<file path="config.mk">
export PLATFORM = asap7
export DESIGN_NAME = core_id_pipe
export DESIGN_NICKNAME = d
export VERILOG_FILES = /design/src/rtl/core_id_pipe_pkg.sv /design/src/rtl/core_decode_comb.sv /design/src/rtl/core_id_pipe.sv
export SDC_FILE = /design/constraint.sdc
export NUM_CORES = 1
export LEC_CHECK = 0
export BUFFER_PORTS_ARGS = -buffer_cell BUFx4_ASAP7_75t_R
export CORE_MARGIN = 0.5
export CORE_UTILIZATION = 32
export CORNER = BC
export DETAILED_ROUTE_END_ITERATION = 10
export GPL_ROUTABILITY_DRIVEN = 0
export GPL_TIMING_DRIVEN = 0
export PLACE_DENSITY_LB_ADDON = 0.25
export SYNTH_ARGS = -nofsm -noshare
export SYNTH_HDL_FRONTEND = slang
export SYNTH_HIERARCHICAL = 1
export SYNTH_MINIMUM_KEEP_SIZE = 0
export SYNTH_SLANG_ARGS = --single-unit
</file>
<file path="constraint.sdc">
# times in ps, capacitances in fF
create_clock -name clk -period 920 [get_ports clk]
set_clock_uncertainty 15 [all_clocks]
set_input_delay 46 -clock clk [delete_from_list [all_inputs] [get_ports clk]]
set_output_delay 46 -clock clk [all_outputs]
set_load 5 [all_outputs]
</file>
<file path="src/rtl/core_id_pipe_pkg.sv">
// Shared RV32I decode constants, the ALU operation encoding and the
// funct3-to-ALU mapping used by the ID stage.
package core_id_pipe_pkg;

  localparam logic [6:0] OPC_OP     = 7'b0110011;
  localparam logic [6:0] OPC_OP_IMM = 7'b0010011;
  localparam logic [6:0] OPC_LOAD   = 7'b0000011;
  localparam logic [6:0] OPC_STORE  = 7'b0100011;
  localparam logic [6:0] OPC_BRANCH = 7'b1100011;
  localparam logic [6:0] OPC_LUI    = 7'b0110111;
  localparam logic [6:0] OPC_AUIPC  = 7'b0010111;
  localparam logic [6:0] OPC_JAL    = 7'b1101111;
  localparam logic [6:0] OPC_JALR   = 7'b1100111;

  localparam logic [2:0] F3_ADD  = 3'd0;
  localparam logic [2:0] F3_SLL  = 3'd1;
  localparam logic [2:0] F3_SLT  = 3'd2;
  localparam logic [2:0] F3_SLTU = 3'd3;
  localparam logic [2:0] F3_XOR  = 3'd4;
  localparam logic [2:0] F3_SR   = 3'd5;
  localparam logic [2:0] F3_OR   = 3'd6;
  localparam logic [2:0] F3_AND  = 3'd7;

  localparam logic [2:0] F3_BLT  = 3'd4;
  localparam logic [2:0] F3_BGE  = 3'd5;
  localparam logic [2:0] F3_BLTU = 3'd6;
  localparam logic [2:0] F3_BGEU = 3'd7;

  localparam logic [6:0] F7_ZERO = 7'h00;
  localparam logic [6:0] F7_ALT  = 7'h20;

  localparam logic [31:0] INST_NOP = 32'h0000_0013;

  typedef enum logic [3:0] {
    ALU_ADD  = 4'd0,
    ALU_SUB  = 4'd1,
    ALU_SLL  = 4'd2,
    ALU_SLT  = 4'd3,
    ALU_SLTU = 4'd4,
    ALU_XOR  = 4'd5,
    ALU_SRL  = 4'd6,
    ALU_SRA  = 4'd7,
    ALU_OR   = 4'd8,
    ALU_AND  = 4'd9,
    ALU_PASS = 4'd10
  } alu_op_e;

  // alt selects SUB/SRA; callers only raise it where funct7 is meaningful
  function automatic alu_op_e alu_from_f3(input logic [2:0] f3, input logic alt);
    case (f3)
      F3_ADD:  return alt ? ALU_SUB : ALU_ADD;
      F3_SLL:  return ALU_SLL;
      F3_SLT:  return ALU_SLT;
      F3_SLTU: return ALU_SLTU;
      F3_XOR:  return ALU_XOR;
      F3_SR:   return alt ? ALU_SRA : ALU_SRL;
      F3_OR:   return ALU_OR;
      default: return ALU_AND;
    endcase
  endfunction

endpackage

</file>
<file path="src/rtl/core_decode_comb.sv">
// Combinational RV32I field extraction, immediate generation,
// ALU operand selection and illegal-instruction detection.
module core_decode_comb
  import core_id_pipe_pkg::*;
#(
  parameter int XLEN = 32
)(
  input  logic [31:0]     inst_i,
  input  logic [XLEN-1:0] pc_i,
  input  logic [XLEN-1:0] rs1d_i,
  input  logic [XLEN-1:0] rs2d_i,
  output logic [4:0]      rs1_o,
  output logic [4:0]      rs2_o,
  output logic [4:0]      rd_o,
  output logic            rs1_used_o,
  output logic            rs2_used_o,
  output logic [XLEN-1:0] imm_o,
  output logic [XLEN-1:0] op1_o,
  output logic [XLEN-1:0] op2_o,
  output alu_op_e         alu_op_o,
  output logic            reg_we_o,
  output logic            mem_re_o,
  output logic            mem_we_o,
  output logic            branch_o,
  output logic            jump_o,
  output logic            illegal_o
);

  logic [6:0] opc, f7;
  logic [2:0] f3;
  logic [XLEN-1:0] imm_i, imm_s, imm_b, imm_u, imm_j;

  assign opc   = inst_i[6:0];
  assign f3    = inst_i[14:12];
  assign f7    = inst_i[31:25];
  assign rd_o  = inst_i[11:7];
  assign rs1_o = inst_i[19:15];
  assign rs2_o = inst_i[24:20];

  assign imm_i = XLEN'($signed(inst_i[31:20]));
  assign imm_s = XLEN'($signed({inst_i[31:25], inst_i[11:7]}));
  assign imm_b = XLEN'($signed({inst_i[31], inst_i[7], inst_i[30:25], inst_i[11:8], 1'b0}));
  assign imm_u = XLEN'($signed({inst_i[31:12], 12'b0}));
  assign imm_j = XLEN'($signed({inst_i[31], inst_i[19:12], inst_i[20], inst_i[30:21], 1'b0}));

  always_comb begin
    imm_o      = '0;
    op1_o      = '0;
    op2_o      = '0;
    alu_op_o   = ALU_ADD;
    reg_we_o   = 1'b0;
    mem_re_o   = 1'b0;
    mem_we_o   = 1'b0;
    branch_o   = 1'b0;
    jump_o     = 1'b0;
    illegal_o  = 1'b0;
    rs1_used_o = 1'b1;
    rs2_used_o = 1'b0;
    case (opc)
      OPC_OP: begin
        op1_o      = rs1d_i;
        op2_o      = rs2d_i;
        reg_we_o   = 1'b1;
        rs2_used_o = 1'b1;
        alu_op_o   = alu_from_f3(f3, f7[5]);
        if (f7 != F7_ZERO && f7 != F7_ALT) illegal_o = 1'b1;
        if (f7 == F7_ALT && f3 != F3_ADD && f3 != F3_SR) illegal_o = 1'b1;
      end
      OPC_OP_IMM: begin
        op1_o    = rs1d_i;
        imm_o    = imm_i;
        reg_we_o = 1'b1;
        alu_op_o = alu_from_f3(f3, (f3 == F3_SR) && f7[5]);
        // shift amount is the low five immediate bits, upper bits are funct7
        op2_o    = (f3 == F3_SLL || f3 == F3_SR) ? XLEN'(inst_i[24:20]) : imm_i;
        if (f3 == F3_SLL && f7 != F7_ZERO) illegal_o = 1'b1;
        if (f3 == F3_SR && f7 != F7_ZERO && f7 != F7_ALT) illegal_o = 1'b1;
      end
      OPC_LOAD: begin
        op1_o = rs1d_i; op2_o = imm_i; imm_o = imm_i;
        mem_re_o = 1'b1; reg_we_o = 1'b1;
      end
      OPC_STORE: begin
        op1_o = rs1d_i; op2_o = imm_s; imm_o = imm_s;
        mem_we_o = 1'b1; rs2_used_o = 1'b1;
      end
      OPC_BRANCH: begin
        op1_o = rs1d_i; op2_o = rs2d_i; imm_o = imm_b;
        branch_o = 1'b1; rs2_used_o = 1'b1;
        case (f3)
          F3_BLT, F3_BGE:   alu_op_o = ALU_SLT;
          F3_BLTU, F3_BGEU: alu_op_o = ALU_SLTU;
          default:          alu_op_o = ALU_SUB;
        endcase
      end
      OPC_LUI: begin
        op2_o = imm_u; imm_o = imm_u; alu_op_o = ALU_PASS;
        reg_we_o = 1'b1; rs1_used_o = 1'b0;
      end
      OPC_AUIPC: begin
        op1_o = pc_i; op2_o = imm_u; imm_o = imm_u;
        reg_we_o = 1'b1; rs1_used_o = 1'b0;
      end
      OPC_JAL: begin
        op1_o = pc_i; op2_o = XLEN'(4); imm_o = imm_j;
        jump_o = 1'b1; reg_we_o = 1'b1; rs1_used_o = 1'b0;
      end
      OPC_JALR: begin
        op1_o = pc_i; op2_o = XLEN'(4); imm_o = imm_i;
        jump_o = 1'b1; reg_we_o = 1'b1;
      end
      default: illegal_o = 1'b1;
    endcase
    if (rd_o == 5'd0) reg_we_o = 1'b0;
    if (illegal_o) begin
      reg_we_o = 1'b0; mem_re_o = 1'b0; mem_we_o = 1'b0;
      branch_o = 1'b0; jump_o   = 1'b0;
    end
  end

endmodule

</file>
<file path="src/rtl/core_id_pipe.sv">
// RV32I decode stage: load-use hazard bubbles, ID/EX register with
// valid/ready handshake and flush, saturating stall-cycle counter.
module core_id_pipe
  import core_id_pipe_pkg::*;
#(
  parameter int XLEN        = 32,
  parameter int REG_ADDR_W  = 5,
  parameter int STALL_CNT_W = 16
)(
  input  logic                   clk,
  input  logic                   rst,
  input  logic                   in_valid,
  output logic                   in_ready,
  input  logic [31:0]            inst_in,
  input  logic [XLEN-1:0]        inst_addr_in,
  output logic [REG_ADDR_W-1:0]  rs1_addr_out,
  output logic [REG_ADDR_W-1:0]  rs2_addr_out,
  input  logic [XLEN-1:0]        read_reg1_data_in,
  input  logic [XLEN-1:0]        read_reg2_data_in,
  input  logic                   ex_load_pending_in,
  input  logic [REG_ADDR_W-1:0]  ex_load_rd_in,
  input  logic                   flush_in,
  output logic                   out_valid,
  input  logic                   out_ready,
  output logic [31:0]            inst_out,
  output logic [XLEN-1:0]        inst_addr_out,
  output logic                   reg_we_out,
  output logic [REG_ADDR_W-1:0]  reg_write_addr_out,
  output logic [XLEN-1:0]        reg1_data_out,
  output logic [XLEN-1:0]        reg2_data_out,
  output logic [XLEN-1:0]        opnum1_out,
  output logic [XLEN-1:0]        opnum2_out,
  output logic [XLEN-1:0]        imm_out,
  output logic [3:0]             alu_op_out,
  output logic                   mem_re_out,
  output logic                   mem_we_out,
  output logic                   branch_out,
  output logic                   jump_out,
  output logic                   illegal_out,
  output logic [STALL_CNT_W-1:0] stall_count_out
);

  logic [4:0]      d_rs1, d_rs2, d_rd;
  logic            d_rs1_used, d_rs2_used;
  logic [XLEN-1:0] d_imm, d_op1, d_op2;
  alu_op_e         d_alu;
  logic            d_we, d_re, d_wr, d_br, d_jmp, d_ill;

  core_decode_comb #(.XLEN(XLEN)) u_dec (
    .inst_i(inst_in), .pc_i(inst_addr_in),
    .rs1d_i(read_reg1_data_in), .rs2d_i(read_reg2_data_in),
    .rs1_o(d_rs1), .rs2_o(d_rs2), .rd_o(d_rd),
    .rs1_used_o(d_rs1_used), .rs2_used_o(d_rs2_used),
    .imm_o(d_imm), .op1_o(d_op1), .op2_o(d_op2), .alu_op_o(d_alu),
    .reg_we_o(d_we), .mem_re_o(d_re), .mem_we_o(d_wr),
    .branch_o(d_br), .jump_o(d_jmp), .illegal_o(d_ill)
  );

  logic stall, advance, hit1, hit2;
  logic vld_q, vld_d;
  logic [STALL_CNT_W-1:0] cnt_q, cnt_d;

  assign rs1_addr_out = REG_ADDR_W'(d_rs1);
  assign rs2_addr_out = REG_ADDR_W'(d_rs2);
  assign hit1    = d_rs1_used && (REG_ADDR_W'(d_rs1) == ex_load_rd_in);
  assign hit2    = d_rs2_used && (REG_ADDR_W'(d_rs2) == ex_load_rd_in);
  assign stall   = in_valid && ex_load_pending_in && (ex_load_rd_in != '0) && (hit1 || hit2);
  assign advance = !vld_q || out_ready;
  assign in_ready = advance && !stall && !flush_in;

  always_comb begin
    vld_d = vld_q;
    if (flush_in)     vld_d = 1'b0;
    else if (advance) vld_d = in_valid && !stall;
    cnt_d = cnt_q;
    if (stall && advance && !flush_in && cnt_q != '1) cnt_d = cnt_q + STALL_CNT_W'(1);
  end

  always_ff @(posedge clk or posedge rst) begin
    if (rst) begin
      vld_q <= 1'b0; cnt_q <= '0;
      inst_out <= INST_NOP; inst_addr_out <= '0;
      reg_we_out <= 1'b0; reg_write_addr_out <= '0;
      reg1_data_out <= '0; reg2_data_out <= '0;
      opnum1_out <= '0; opnum2_out <= '0; imm_out <= '0; alu_op_out <= '0;
      mem_re_out <= 1'b0; mem_we_out <= 1'b0;
      branch_out <= 1'b0; jump_out <= 1'b0; illegal_out <= 1'b0;
    end else begin
      vld_q <= vld_d;
      cnt_q <= cnt_d;
      // payload follows the decode whenever the slot is free; out_valid qualifies it
      if (advance) begin
        inst_out <= inst_in; inst_addr_out <= inst_addr_in;
        reg_we_out <= d_we; reg_write_addr_out <= REG_ADDR_W'(d_rd);
        reg1_data_out <= read_reg1_data_in; reg2_data_out <= read_reg2_data_in;
        opnum1_out <= d_op1; opnum2_out <= d_op2; imm_out <= d_imm; alu_op_out <= d_alu;
        mem_re_out <= d_re; mem_we_out <= d_wr;
        branch_out <= d_br; jump_out <= d_jmp; illegal_out <= d_ill;
      end
    end
  end

  assign out_valid       = vld_q;
  assign stall_count_out = cnt_q;

endmodule

</file>
Yosys cells after proc, flatten, opt, wreduce, memory -nomap -nowiden
Cells that the tools add are included.
Widths: inputs -> output; s select.
{"block": "classes", "add_sub_neg": 1, "eq_ne": 22, "n_mux": 32, "reduce_logical": 42}
{"cell": "$pmux 32 s6", "n": 1}
{"cell": "$pmux 32 s5", "n": 1}
{"cell": "$pmux 32 s2", "n": 1}
{"cell": "$pmux 4 s7", "n": 2}
{"cell": "$mux 32", "n": 1}
{"cell": "$eq 7x6->1 const B", "n": 4}
{"cell": "$mux 1", "n": 23}
{"cell": "$eq 7x7->1 const B", "n": 3}
{"cell": "$logic_and 1x1->1", "n": 18}
{"cell": "$add 16x1->16 const B", "n": 1}
{"cell": "$ne 16x16->1 const B", "n": 1}
{"cell": "$pmux 4 s4", "n": 1}
{"cell": "$eq 7x5->1 const B", "n": 2}
{"cell": "$reduce_or 7->1", "n": 2}
{"cell": "$eq 3x3->1 const B", "n": 4}
{"cell": "$reduce_or 3->1", "n": 4}
{"cell": "$eq 5x5->1", "n": 2}
{"cell": "$reduce_or 2->1", "n": 5}
{"cell": "$eq 7x2->1 const B", "n": 1}
{"cell": "$ne 7x6->1 const B", "n": 1}
{"cell": "$reduce_bool 7->1", "n": 1}
{"cell": "$eq 3x2->1 const B", "n": 2}
{"cell": "$pmux 3 s2", "n": 1}
{"cell": "$logic_not 5->1", "n": 1}
{"cell": "other kinds (10)", "n": 14}
{"block": "word_totals", "reg_bits": 256, "in_bits": 139, "out_inout_bits": 267, "elab_cells": 114}

Logic depth before layout (Yosys ltp)
Gate-level depths: netlist (run 1).
{"block": "depth", "ltp_word": 10, "depth_mapped": 11, "mapped_depth_nobuf": 8}

Modules after synthesis
Netlist (run 1), hierarchy kept.
{"mod": "core_id_pipe", "instances": 1, "cells_each": 1133, "area_each_um2": 164.010, "seq_area_each_um2": 97.044}
{"mod": "core_decode_comb", "instances": 1, "cells_each": 204, "area_each_um2": 21.578, "seq_area_each_um2": 0.000}

Worst setup path after synthesis (run 1)
No wires, ideal clock.
{"block": "synth_timing", "path_type": "in2out", "from": "input inst_in[1]", "to": "output in_ready", "t_arrival_ps": 257.7, "t_required_ps": 859.0, "path_slack_ps": 601.3, "stages": 11, "n_path_buf": 3, "cell_sequence": "AND2x4 > AND2x2 > AND3x1 > BUFx2 > OR2x2 > AND2x2 > AO32x1 > BUFx3 > BUFx3 > NAND2x1 > AND2x2"}
{"block": "synth_between", "elab_chain_len": 9, "word_cells_on_any_way": 17, "classes_between": "6 x eq/ne; 2 x mux; 9 x reduce/logical"}
{"element": "start, declared", "line": "core_id_pipe.sv:14", "rtl": "input logic [31:0] inst_in,"}
{"element": "$eq 7x6->1 or $eq 7x7->1 (tied branches)", "line": "core_decode_comb.sv:59", "rtl": "case (opc)"}
{"element": "$reduce_or 3->1 (no line) *"}
{"element": "$mux 1 *", "line": "core_decode_comb.sv:59"}
{"element": "via d_rs2_used", "line": "core_id_pipe.sv:44", "rtl": "logic d_rs1_used, d_rs2_used;"}
{"element": "$logic_and 1x1->1 *", "line": "core_id_pipe.sv:66", "rtl": "assign hit2 = d_rs2_used && (REG_ADDR_W'(d_rs2) == ex_load_rd_in);"}
{"element": "$logic_or 1x1->1 *", "line": "core_id_pipe.sv:67", "rtl": "assign stall = in_valid && ex_load_pending_in && (ex_load_rd_in != '0) && (hit1 || hit2);"}
{"element": "$logic_and 1x1->1 *", "line": "core_id_pipe.sv:67"}
{"element": "$logic_not 1->1 *", "line": "core_id_pipe.sv:69", "rtl": "assign in_ready = advance && !stall && !flush_in;"}
{"element": "$logic_and 1x1->1 * (2 in series)", "line": "core_id_pipe.sv:69"}
{"element": "end, declared", "line": "core_id_pipe.sv:13", "rtl": "output logic in_ready,"}
Mark *: on every way through the listed nets, which the timed path passes. The rest lies on a longest branch.

Worst setup path after layout (run 1)
Same ends and word-level chain as after synthesis.

==> run metrics, run 1 <==
design area=approximately 270 um^2; FF+latch area=97.0 um^2; CTS sink count=between 200 and 300; PostCTS Resize Cnt=0; Top FF cell, synth=DFFASRHQNx1; Worst Tran Pin Value=132 ps; max-cap viol count=0; crit path capture type=output port; f_max=2400 MHz; status=finished, final reports clean; Hold WS=2.54 ps; routed via count=16,300; syn_area_per_cell=around 0.14 um^2; chip height=25.1 um; Worst Hold Depth=4; GR Overflow Total=0; final wirelength=~6000 um; DR iter-0 viols=about 340; Placed Instance Area=245 um^2; leakage=roughly 0.15 uW; Worst-path clk slew=around 22 ps; CTS Buffer Depth=3; PD cells=approximately 3500 mW/mm^2; Max H-tree Level=1; largest net degree at the start of global routing=just over 60; max-slew violations=0; Final period util=0.454; internal reg-to-reg setup slack=about 700 ps; Inst Count DP=2,179; Port Buffers=approximately 400; Via density=6.61; Synth Cell Area=186 um^2; Site Rows=89; Antenna diodes=0; first-pass GRT wire length=~9000 um; Clock power frac=0.361; Area contributors post-synth=DFFASRHQNx1 (52%), AO21x1 (13%), AND2x2 (12%), INVx1 (6.4%), BUFx2 (3.3%); ANT nets after route=0; Slew headroom=0.587; RSZ-0062 raised after global routing=no; cell taking the most area after synthesis=DFFASRHQNx1; Syn Inst Count=~1,300; fraction of registers with async set/reset=1.00; # setup viols final=0; Internal=625 uW; Worst VDD drop=approximately 1500 uV; share of the synthesized area in the top cell type=0.523; hold crit path type=primary input to register; Synth cell types=39; synthesis warning total=33; Layout area overhead=45.3%; r2r endpoint=stall_count_out[8]; 1st-pass router iterations=4; CP Launch Point=inst_in[1]; Sw Ratio=0.330; die width=25.1 um; drt wl/cell=approximately 2.4 um; Crit Reg-Reg Startpoint=stall_count_out[1]; DP Wirelength=~4400 um; postcts setup bufs=0; sequential share of power=0.356; Worst Reg-to-Reg Cells=7; register area share after synthesis=0.523; Core Region=around 580 um^2; Tmin final=417 ps; Top-Level Pins=around 410; full die area=between 600 and 700 um^2; CP Max Fanout=10; Layout Nets=roughly 2,400; CP Launch Type=primary input; flop and latch count out of synthesis=256; CTS tree=built; vias in the first global route=around 15,000; clock root cell=BUFx8; Sw Pwr=just over 300 uW; Hold Startpoint=read_reg1_data_in[27]; gr usage total=0.111; final hold vios=0; Initial Utilization=0.321; Hold Crit Endpoint=reg1_data_out[27]; final cell count without fillers=around 2,500; filler cell count=3,014; # DRC=0; fraction of layout cells with a size suffix above 1=0.478; Crit Path Class=primary input to output port; Worst Path Required=859 ps; Layout Utilization=0.467; CP arrival=between 300 and 400 ps; Num CTS Buffers=16; latest clock arrival within the worst-skew pair=~66 ps; combinational share of power=0.283; multi-input logic area=a little under 70 um^2
[kinds of logic (layout without fill, tap and decap cells)]
group                  after synthesis  in the layout  synth area share
flip-flops                         256            256             0.523
buffers and inverters              369           1063             0.106
AND/OR/NAND/NOR                    328            328             0.161
AO/OA/AOI/OAI                      361            361             0.190
XOR/XNOR                            22             22            0.0196
other                                1            256          0.000236
[cell usage after synthesis (all sizes together), types with 6 or more instances]
library cell / instances
AO21: 271
NOR2: 7
DFFASRHQN: 256
INV: 272
OR5: 6
AOI21: 7
OR3: 10
AO221: 22
AO22: 12
AND4: 12
AND3: 15
AND2: 258
AO32: 37
XNOR2: 20
BUF: 97
AND5: 8
[power by group through the flow]
stage | Sequential [uW] | Combinational (uW) | Clock, uW
2_1_floorplan | 343 | 143 | 0
3_3_place_gp | 346 | 235 | 0
3_5_place_dp | 339 | 238 | 0
4_1_cts | 333 | 264 | 340
5_1_grt | 333 | 273 | 351
6_report | 332 | 264 | 337
[how the worst max path moves through the flow]
stage             endpoint  slack [ps]  cells past startpoint
2_1_floorplan  inst_out[0]         195                      1
3_3_place_gp   inst_out[4]         -47                      2
5_1_grt           in_ready         492                     14
3_5_place_dp      in_ready         518                     13
6_report          in_ready         503                     14
4_1_cts           in_ready         506                     14
[state kept, by name, indices dropped and copies added (netlist names)]
| name | cells |
|---|---|
| branch_out | 1 |
| reg1_data_out | 32 |
| reg_write_addr_out | 5 |
| mem_re_out | 1 |
| reg_we_out | 1 |
| inst_out | 32 |
| jump_out | 1 |
| mem_we_out | 1 |
| opnum2_out | 32 |
| imm_out | 32 |
| inst_addr_out | 32 |
| illegal_out | 1 |
| stall_count_out | 16 |
| alu_op_out | 4 |
| opnum1_out | 32 |
| reg2_data_out | 32 |
| out_valid | 1 |
[placed cells by master, fill, tap and decap left out, types with 4 or more instances in the layout]
master / n
AND3x1: 12
OR4x1: 4
NOR2x1: 6
AND5x1: 7
OR3x1: 6
AND4x1: 12
AO32x1: 37
BUFx16f: 18
AND2x2: 256
OA21x2: 4
INVx1: 269
BUFx6f: 8
TIEHIx1: 256
BUFx2: 345
DFFASRHQNx1: 256
OR2x2: 4
AO222x2: 4
AO221x1: 22
BUFx3: 5
XNOR2x2: 13
BUFx8: 5
BUFx4: 405
OR5x1: 6
AO22x1: 12
AOI21x1: 7
XNOR2x1: 7
AO21x1: 269
[layout make-up]
type | count | share of cell area
tap | 178 | 0.0193
clock inverter | 4 | 0.00141
tie | 256 | 0.0415
inverter | 272 | 0.0443
sequential | 256 | 0.360
clock buffer | 24 | 0.0218
multi-input combinational | 711 | 0.255
buffer | 97 | 0.0287
timing repair buffer | 666 | 0.228
[routing by layer]
layer	GRT usage	up-vias	wire length (um)
M1	-	5866	-
M2	0.256	8854	2150
M3	0.225	1273	2850
M4	0.0382	300	726
M5	0.0251	4	226
M6	0	0	1
M7	0	-	0
[through the flow]
stage | total power, uW | setup TNS [ps] | setup slack, ps
2_1_floorplan | 486 | 0 | 195
3_3_place_gp | 581 | -138 | -46.9
3_5_place_dp | 578 | 0 | 518
4_1_cts | 936 | 0 | 506
5_1_grt | 957 | 0 | 492
6_report | 932 | 0 | 503
[worst max-delay path, stage by stage]
cell     delay [ps]
BUFx2            11
BUFx4            18
AND2x4           17
AND2x2           27
AND3x1           28
BUFx2            30
OR2x2            23
AND2x2           15
AO32x1           21
BUFx3            18
BUFx3            26
NAND2x1          21
AND2x2           18
BUFx4            20
[timing repair]
item / CTS / global route
hold buffers: 257 / 0
endpoints found under the setup margin: 0 / 0
endpoints found under the hold margin: 235 / 0
Note: power is estimated with default switching activity, not from simulation.
==> run 2, diff against run 1 <==
Settings changed: ABC_AREA from default to 1.
Clock period 920 ps to 360 ps, I/O delays scaled along.
==> run 2 against run 1 <==
The flow now finishes with violations (negative hold slack). Area after synthesis is 13% higher. Combinational power rose to 3.3 times the previous value. Power rose to 2.8 times the previous value. Setup slack worse by 470 ps. Highest routed layer unchanged.
==> run metrics, run 2 <==
flop and latch count out of synthesis=256 (unchanged); vias in the first global route=17,600 (+18%); CP arrival=298 ps (-59 ps); Top cell by count, worst path=BUFx2; Via density=6.10 (-7.7%); PD cells=8160 mW/mm^2 (+140%); die width=26.6 um (+5.9%); max-cap viol count=0 (unchanged); Sw Ratio=0.345 (+0.0156); Crit Path Class=primary input to output port; Site Rows=94 (+5.6%); first-pass GRT wire length=9960 um (+14%); Max stage delay on crit path=26 ps (-4 ps); Internal=1710 uW (+170%); fraction of layout cells with a size suffix above 1=0.497 (+0.0188); drt wl/cell=2.18 um (-9.9%); Layout Nets=3,015 (+25%); Area contributors post-synth=DFFASRHQNx1 (46%), AND2x2 (10%), AO21x1 (10%), INVx1 (7.0%), OAI21x1 (6.1%); pre-CTS setup slack=20.1 ps (-498 ps); wl on M2=2540 um (+18%); Core Region=647 um^2 (+12%); hold crit path type=primary input to register; DP Wirelength=4800 um (+9.1%); Sw Pwr=901 uW (+190%); gr usage total=0.113 (+0.00137); violated checks=negative hold slack; most common cell after layout, fill and taps aside=BUFx2; worst-path cell chain=BUFx2 > BUFx2 > BUFx4 > BUFx2 > BUFx6f > NAND3x2 > NOR2x2 > AND2x2 > BUFx2 > NOR2x1 > OAI21x1 > NOR2x1 > NAND3x1 > AOI21x1 > NOR2x1 > BUFx4; Synth Cell Area=209 um^2 (+13%); final hold vios=1 (+1); Slew headroom=0.347 (-0.240); 1st-pass router iterations=3 (-1); CTS Buffer Depth=3 (unchanged); # setup viols final=0 (unchanged); Initial Utilization=0.323 (+0.00154); ANT nets after route=0 (unchanged); Syn Inst Count=1,591 (+19%); full die area=705 um^2 (+12%); Max H-tree Level=1 (unchanged); setup TNS=0 ps (unchanged); cell taking the most area after synthesis=DFFASRHQNx1; combinational share of power=0.331 (+0.048); f_max=~3000 MHz; slowest CP cell=BUFx2; Hold WS=-0.152 ps (-2.69 ps); CTS tree=built; # DRC=0 (unchanged); Inst Count DP=2,489 (+14%); Port Buffers=404 (-0.25%); Top-Level Pins=406 (unchanged); sequential share of power=0.332 (-0.024); count leader, synth=INVx1; leakage=0.178 uW (+18%); routed wl M3=3280 um (+15%); share of the synthesized area in the top cell type=0.465 (-0.0584); chip height=26.6 um (+5.9%); register area share after synthesis=0.465 (-0.0584); Worst-path clk slew=21 ps (about the same); latest clock arrival within the worst-skew pair=64 ps (-2 ps); Top delay family on crit path=buffers and inverters; WL M4=764 um (+5.2%); Worst Tran Pin Value=209 ps (+76.7 ps); Synth cell types=34 (-13%); Antenna diodes=0 (unchanged); Final Worst Setup Slack=29.3 ps (-473 ps); clock root cell=BUFx8; DR iter-0 viols=283 (-16%); CTS sink count=256 (unchanged); status=complete, but fails checks; final wirelength=6790 um (+14%); fraction of registers with async set/reset=1.00 (unchanged); Worst VDD drop=4370 uV (+190%); commonest cells after routing, fill and taps aside=BUFx2 (683), BUFx4 (404), INVx1 (332); CP Launch Type=primary input; GR Overflow Total=0 (unchanged); Worst Path Required=327 ps (-532 ps); Clock power frac=0.337 (-0.024); top post-synthesis cells by count=INVx1 (333), DFFASRHQNx1 (256), AND2x2 (248), AO21x1 (242), OAI21x1 (109); crit path capture type=output port; final cell count without fillers=3,122 (+27%); synthesis warning total=33 (unchanged); top sig layer=M6; postcts setup bufs=0 (unchanged); largest net degree at the start of global routing=81 (+31%); CP Max Fanout=10 (unchanged); Buf+Inv Stages, Crit Path=7 (+1); internal reg-to-reg setup slack=108 ps (-583 ps); Layout area overhead=53.2%; Tmin final=331 ps; Top FF cell, synth=DFFASRHQNx1; max-slew violations=0 (unchanged); Layout Utilization=0.495 (+0.0278); RSZ-0062 raised after global routing=no; Final period util=0.919; routed via count=19,100 (+17%); Num CTS Buffers=16 (unchanged); syn_area_per_cell=0.131 um^2 (-5.4%)
## run 2: changes by cell type after synthesis, moves of 9 or more
cell,previous run,this run
AO21x1,269,242
AO221x1,22,0
NOR3x1,1,17
NAND2x1,2,75
AND4x1,12,0
NOR2x1,6,83
AOI21x1,7,51
NOR2x2,1,10
AO32x1,37,1
OAI21x1,1,109
NAND3x1,1,12
INVx1,270,333
## run 2: logic make-up (layout without fill, tap and decap cells)
kind of cell | after synthesis | in the layout | share of synthesized area
compound gates | 412 | 412 | 0.197
xor+xnor | 15 | 15 | 0.0115
flops | 256 | 256 | 0.465
simple gates | 470 | 470 | 0.217
other cells | 1 | 256 | 0.000209
buf+inv | 437 | 1477 | 0.110
## run 2: worst reg2reg max path, stage by stage (launching register included)
cell and delay, ps:
DFFASRHQNx1 57, NOR2x2 23, NAND3x2 20, NOR3x2 23
NAND2x2 23, INVx3 13, NAND3x2 19, BUFx12f 20
AOI21x1 15, NOR2x2 8
## run 2: final cells by class
class / instances / area, um^2
multi-input cells: 897 / 88.8
well taps: 236 / 6.88
plain buffers: 98 / 8.03
clock inverters: 6 / 0.802
fillers: 3290 / 327
repair buffers: 1012 / 86.3
tie cells: 256 / 11.2
inverters: 339 / 15.0
clock buffers: 22 / 5.85
flip-flops and latches: 256 / 97.0
## run 2: layer usage
| layer | global-route usage | vias to the layer above |
|---|---|---|
| M6 | 0 | 0 |
| M1 | - | 7123 |
| M3 | 0.230 | 1271 |
| M2 | 0.268 | 10400 |
| M7 | 0 | - |
| M4 | 0.0347 | 239 |
| M5 | 0.0168 | 2 |
## run 2: power by group through the flow
| stage | registers, uW | clock network, uW | logic (uW) |
|---|---|---|---|
| 6_report | 867 | 880 | 864 |
| 5_1_grt | 869 | 921 | 898 |
| 4_1_cts | 868 | 893 | 837 |
| 3_5_place_dp | 885 | 0 | 703 |
| 3_3_place_gp | 890 | 0 | 696 |
| 2_1_floorplan | 885 | 0 | 443 |
## run 2: repair_timing
| item | in CTS | in global routing |
|---|---|---|
| endpoints found under the hold margin | 365 | 118 |
| gates resized for setup | 0 | 0 |
| hold buffers | 504 | 101 |
## run 2: through the flow
step           power, uW  area [um^2]
2_1_floorplan       1330          220
3_3_place_gp        1590          268
3_5_place_dp        1590          269
4_1_cts             2600          313
5_1_grt             2690          320
6_report            2610          320
## run 2: worst paths after layout
kind,start,cells after the start,to
hold / removal,read_reg1_data_in[8],6,reg1_data_out[8]
setup / recovery,inst_in[6],16,in_ready
min in group asynchronous,rst,7,stall_count_out[0]
setup reg to reg,stall_count_out[0],9,stall_count_out[8]
hold reg to reg,stall_count_out[15],1,stall_count_out[15]
max in group asynchronous,rst,8,opnum2_out[23]
==> run 3, diff against run 2 <==
==> constraint.sdc (replaced) <==
# times in ps, capacitances in fF
create_clock -name clk -period 360 [get_ports clk]
set_clock_uncertainty 15 [all_clocks]
set_input_delay 72 -clock clk [delete_from_list [all_inputs] [get_ports clk]]
set_output_delay 72 -clock clk [all_outputs]
set_load 5 [all_outputs]
==> run 3 against run 2 <==
The run now ends clean. Clock power barely moved. Setup slack got worse by 17 ps. Routed wire length fell by 8.7%. Sequential share of layout area rose by 4.7 points. Core utilization fell by 6.6 points. Flip-flop and latch count did not move. Power fell by 6.3%. Cell count fell by 19%. Global-route usage fell by 0.78 points. Via count fell by 14%. Worst hold slack improved by 5.1 ps. Critical path depth fell by 3. Highest routed layer is now M5.
==> run metrics, run 3 (synthesized netlist as in run 2, its figures left out) <==
Layout area overhead=32.8%; RSZ-0062 raised after global routing=no; internal reg-to-reg setup slack=108 ps (about the same); slowest CP cell=BUFx4; routed wl M3=2830 um (-14%); clock root cell=BUFx8; Sw Ratio=0.349 (+0.00409); CTS tree=built; commonest cells after routing, fill and taps aside=BUFx4 (404), INVx1 (331), DFFASRHQNx1 (256), TIEHIx1 (256), AND2x2 (247); Layout Utilization=0.429 (-0.0659); sequential share of power=0.354 (+0.022); max-slew violations=0 (unchanged); Internal=1590 uW (-6.8%); Top cell by count, worst path=NOR2x1; Clock power frac=0.358 (+0.021); Worst Tran Pin Value=212 ps (+2.80 ps); CTS Buffer Depth=3 (unchanged); Antenna diodes=0 (unchanged); final hold vios=0 (-1); Worst Reg-to-Reg Cells=9 (unchanged); Port Buffers=404 (unchanged); latest clock arrival within the worst-skew pair=64 ps (about the same); r2r endpoint=stall_count_out[8]; Worst Path Required=273 ps (-54 ps); Max H-tree Level=1 (unchanged); combinational share of power=0.288 (-0.043); die width=26.6 um (unchanged); Crit Path Class=primary input to output port; final wirelength=6200 um (-8.7%); Worst-path clk slew=13 ps (-9 ps); GR Overflow Total=0 (unchanged); Hold WS=4.90 ps (+5.05 ps); chip height=26.6 um (unchanged); Core Region=647 um^2 (unchanged); WL M4=704 um (-7.9%); full die area=705 um^2 (unchanged); f_max=2880 MHz (-4.9%); # DRC=0 (unchanged); GR Util M4=0.0403 (+0.00559); GRT M3 Usage=0.201 (-0.0287); max-cap viol count=0 (unchanged); worst-path cell chain=BUFx4 > BUFx3 > INVx2 > NAND3x2 > NOR2x2 > AND2x4 > NOR2x1 > OAI21x1 > NOR2x1 > NAND3x1 > AOI21x1 > NOR2x1 > BUFx4; CP Max Fanout=7 (-3); hold crit path type=primary input to asynchronous set/reset pin; most common cell after layout, fill and taps aside=BUFx4; Layout Nets=2,425 (-20%); leakage=0.152 uW (-14%); CTS sink count=256 (unchanged); Num CTS Buffers=16 (unchanged); routed via count=16,400 (-14%); vias in the first global route=15,000 (-15%); Sw Pwr=855 uW (-5.1%); Site Rows=94 (unchanged); crit path capture type=output port; Via density=6.46 (+5.8%); largest net degree at the start of global routing=81 (unchanged); Initial Utilization=0.323 (unchanged); DP Wirelength=4800 um (unchanged); first-pass GRT wire length=9130 um (-8.3%); CP Launch Type=primary input; gr usage total=0.105 (-0.00781); drt wl/cell=2.45 um (+13%); Slew headroom=0.338 (-0.00876); wl on M2=2470 um (-2.7%); fraction of layout cells with a size suffix above 1=0.368 (-0.129); M2 usage=0.256 (-0.0124); filler cell count=3,384 (+2.9%); Worst VDD drop=4310 uV (-1.2%); ANT nets after route=0 (unchanged); DR iter-0 viols=256 (-9.5%); Top-Level Pins=406 (unchanged); PD cells=8830 mW/mm^2 (+8.2%); Tmin final=348 ps (+17.0 ps); Crit Reg-Reg Startpoint=stall_count_out[0]; # setup viols final=0 (unchanged); 1st-pass router iterations=3 (unchanged); status=finished, final reports clean; grt peak-use layer=M2; Final period util=0.966 (+0.0473); CP arrival=261 ps (-37 ps); Max stage delay on crit path=23 ps (-3 ps)
-- run 3: cell types whose count changed in the layout (fill, tap and decap cells not counted), sizes merged --
cell  previous run  this run
BUF           1132       542
-- run 3: final cells by class --
class	count	area (um^2)	share of cell area
plain buffers	97	7.96	0.0287
clock inverters	6	0.802	0.00289
tie cells	256	11.2	0.0404
well taps	236	6.88	0.0248
clock buffers	22	5.85	0.0211
repair buffers	423	43.6	0.157
flip-flops and latches	256	97.0	0.350
multi-input cells	897	89.0	0.321
inverters	339	15.1	0.0543
-- run 3: power by group through the flow --
stage | logic (uW) | clock network, uW | registers [uW]
after floorplan | 443 | 0 | 885
after CTS | 707 | 893 | 868
after detailed placement | 703 | 0 | 885
after global placement | 696 | 0 | 890
after global routing | 733 | 923 | 869
final | 704 | 877 | 867
-- run 3: stage by stage --
stage	setup slack, ps	std cells	total power, uW	setup TNS (ps)	cell area (um^2)
finish	12.3	2532	2450	0	277
global route	1.47	2532	2520	0	277
CTS	2.92	2521	2470	0	276
detailed placement	-47.1	2489	1590	-389	269
global placement	-44.2	2486	1590	-465	268
floorplan	8.06	1846	1330	0	220
-- run 3: worst max path at each step --
stage,from,end,cells after the start
floorplan,inst_in[4],in_ready,12
global placement,inst_in[4],in_ready,14
detailed placement,inst_in[4],in_ready,14
CTS,inst_in[6],in_ready,14
global route,inst_in[4],in_ready,13
finish,inst_in[4],in_ready,13
-- run 3: metal layers --
layer / share of wire / vias up
M7: 0 / -
M6: 0 / 0
M3: 0.46 / 1074
M1: - / 5943
M2: 0.40 / 9109
M5: 0.032 / 0
M4: 0.11 / 226
-- run 3: worst max-delay path: cells and delay by family --
| family | cells | cell delay, ps |
|---|---|---|
| AOI/OAI and AO/OA | 2 | 24 |
| buffers and inverters | 4 | 71 |
| and+or+nand+nor | 7 | 88 |
-- run 3: what timing repair did --
item,CTS,global route
hold buffers,1,0
resized for setup,5,0
pin swaps,3,0
hold endpoints to repair,1,0
setup buffers,4,11
endpoints found under the setup margin,1,1
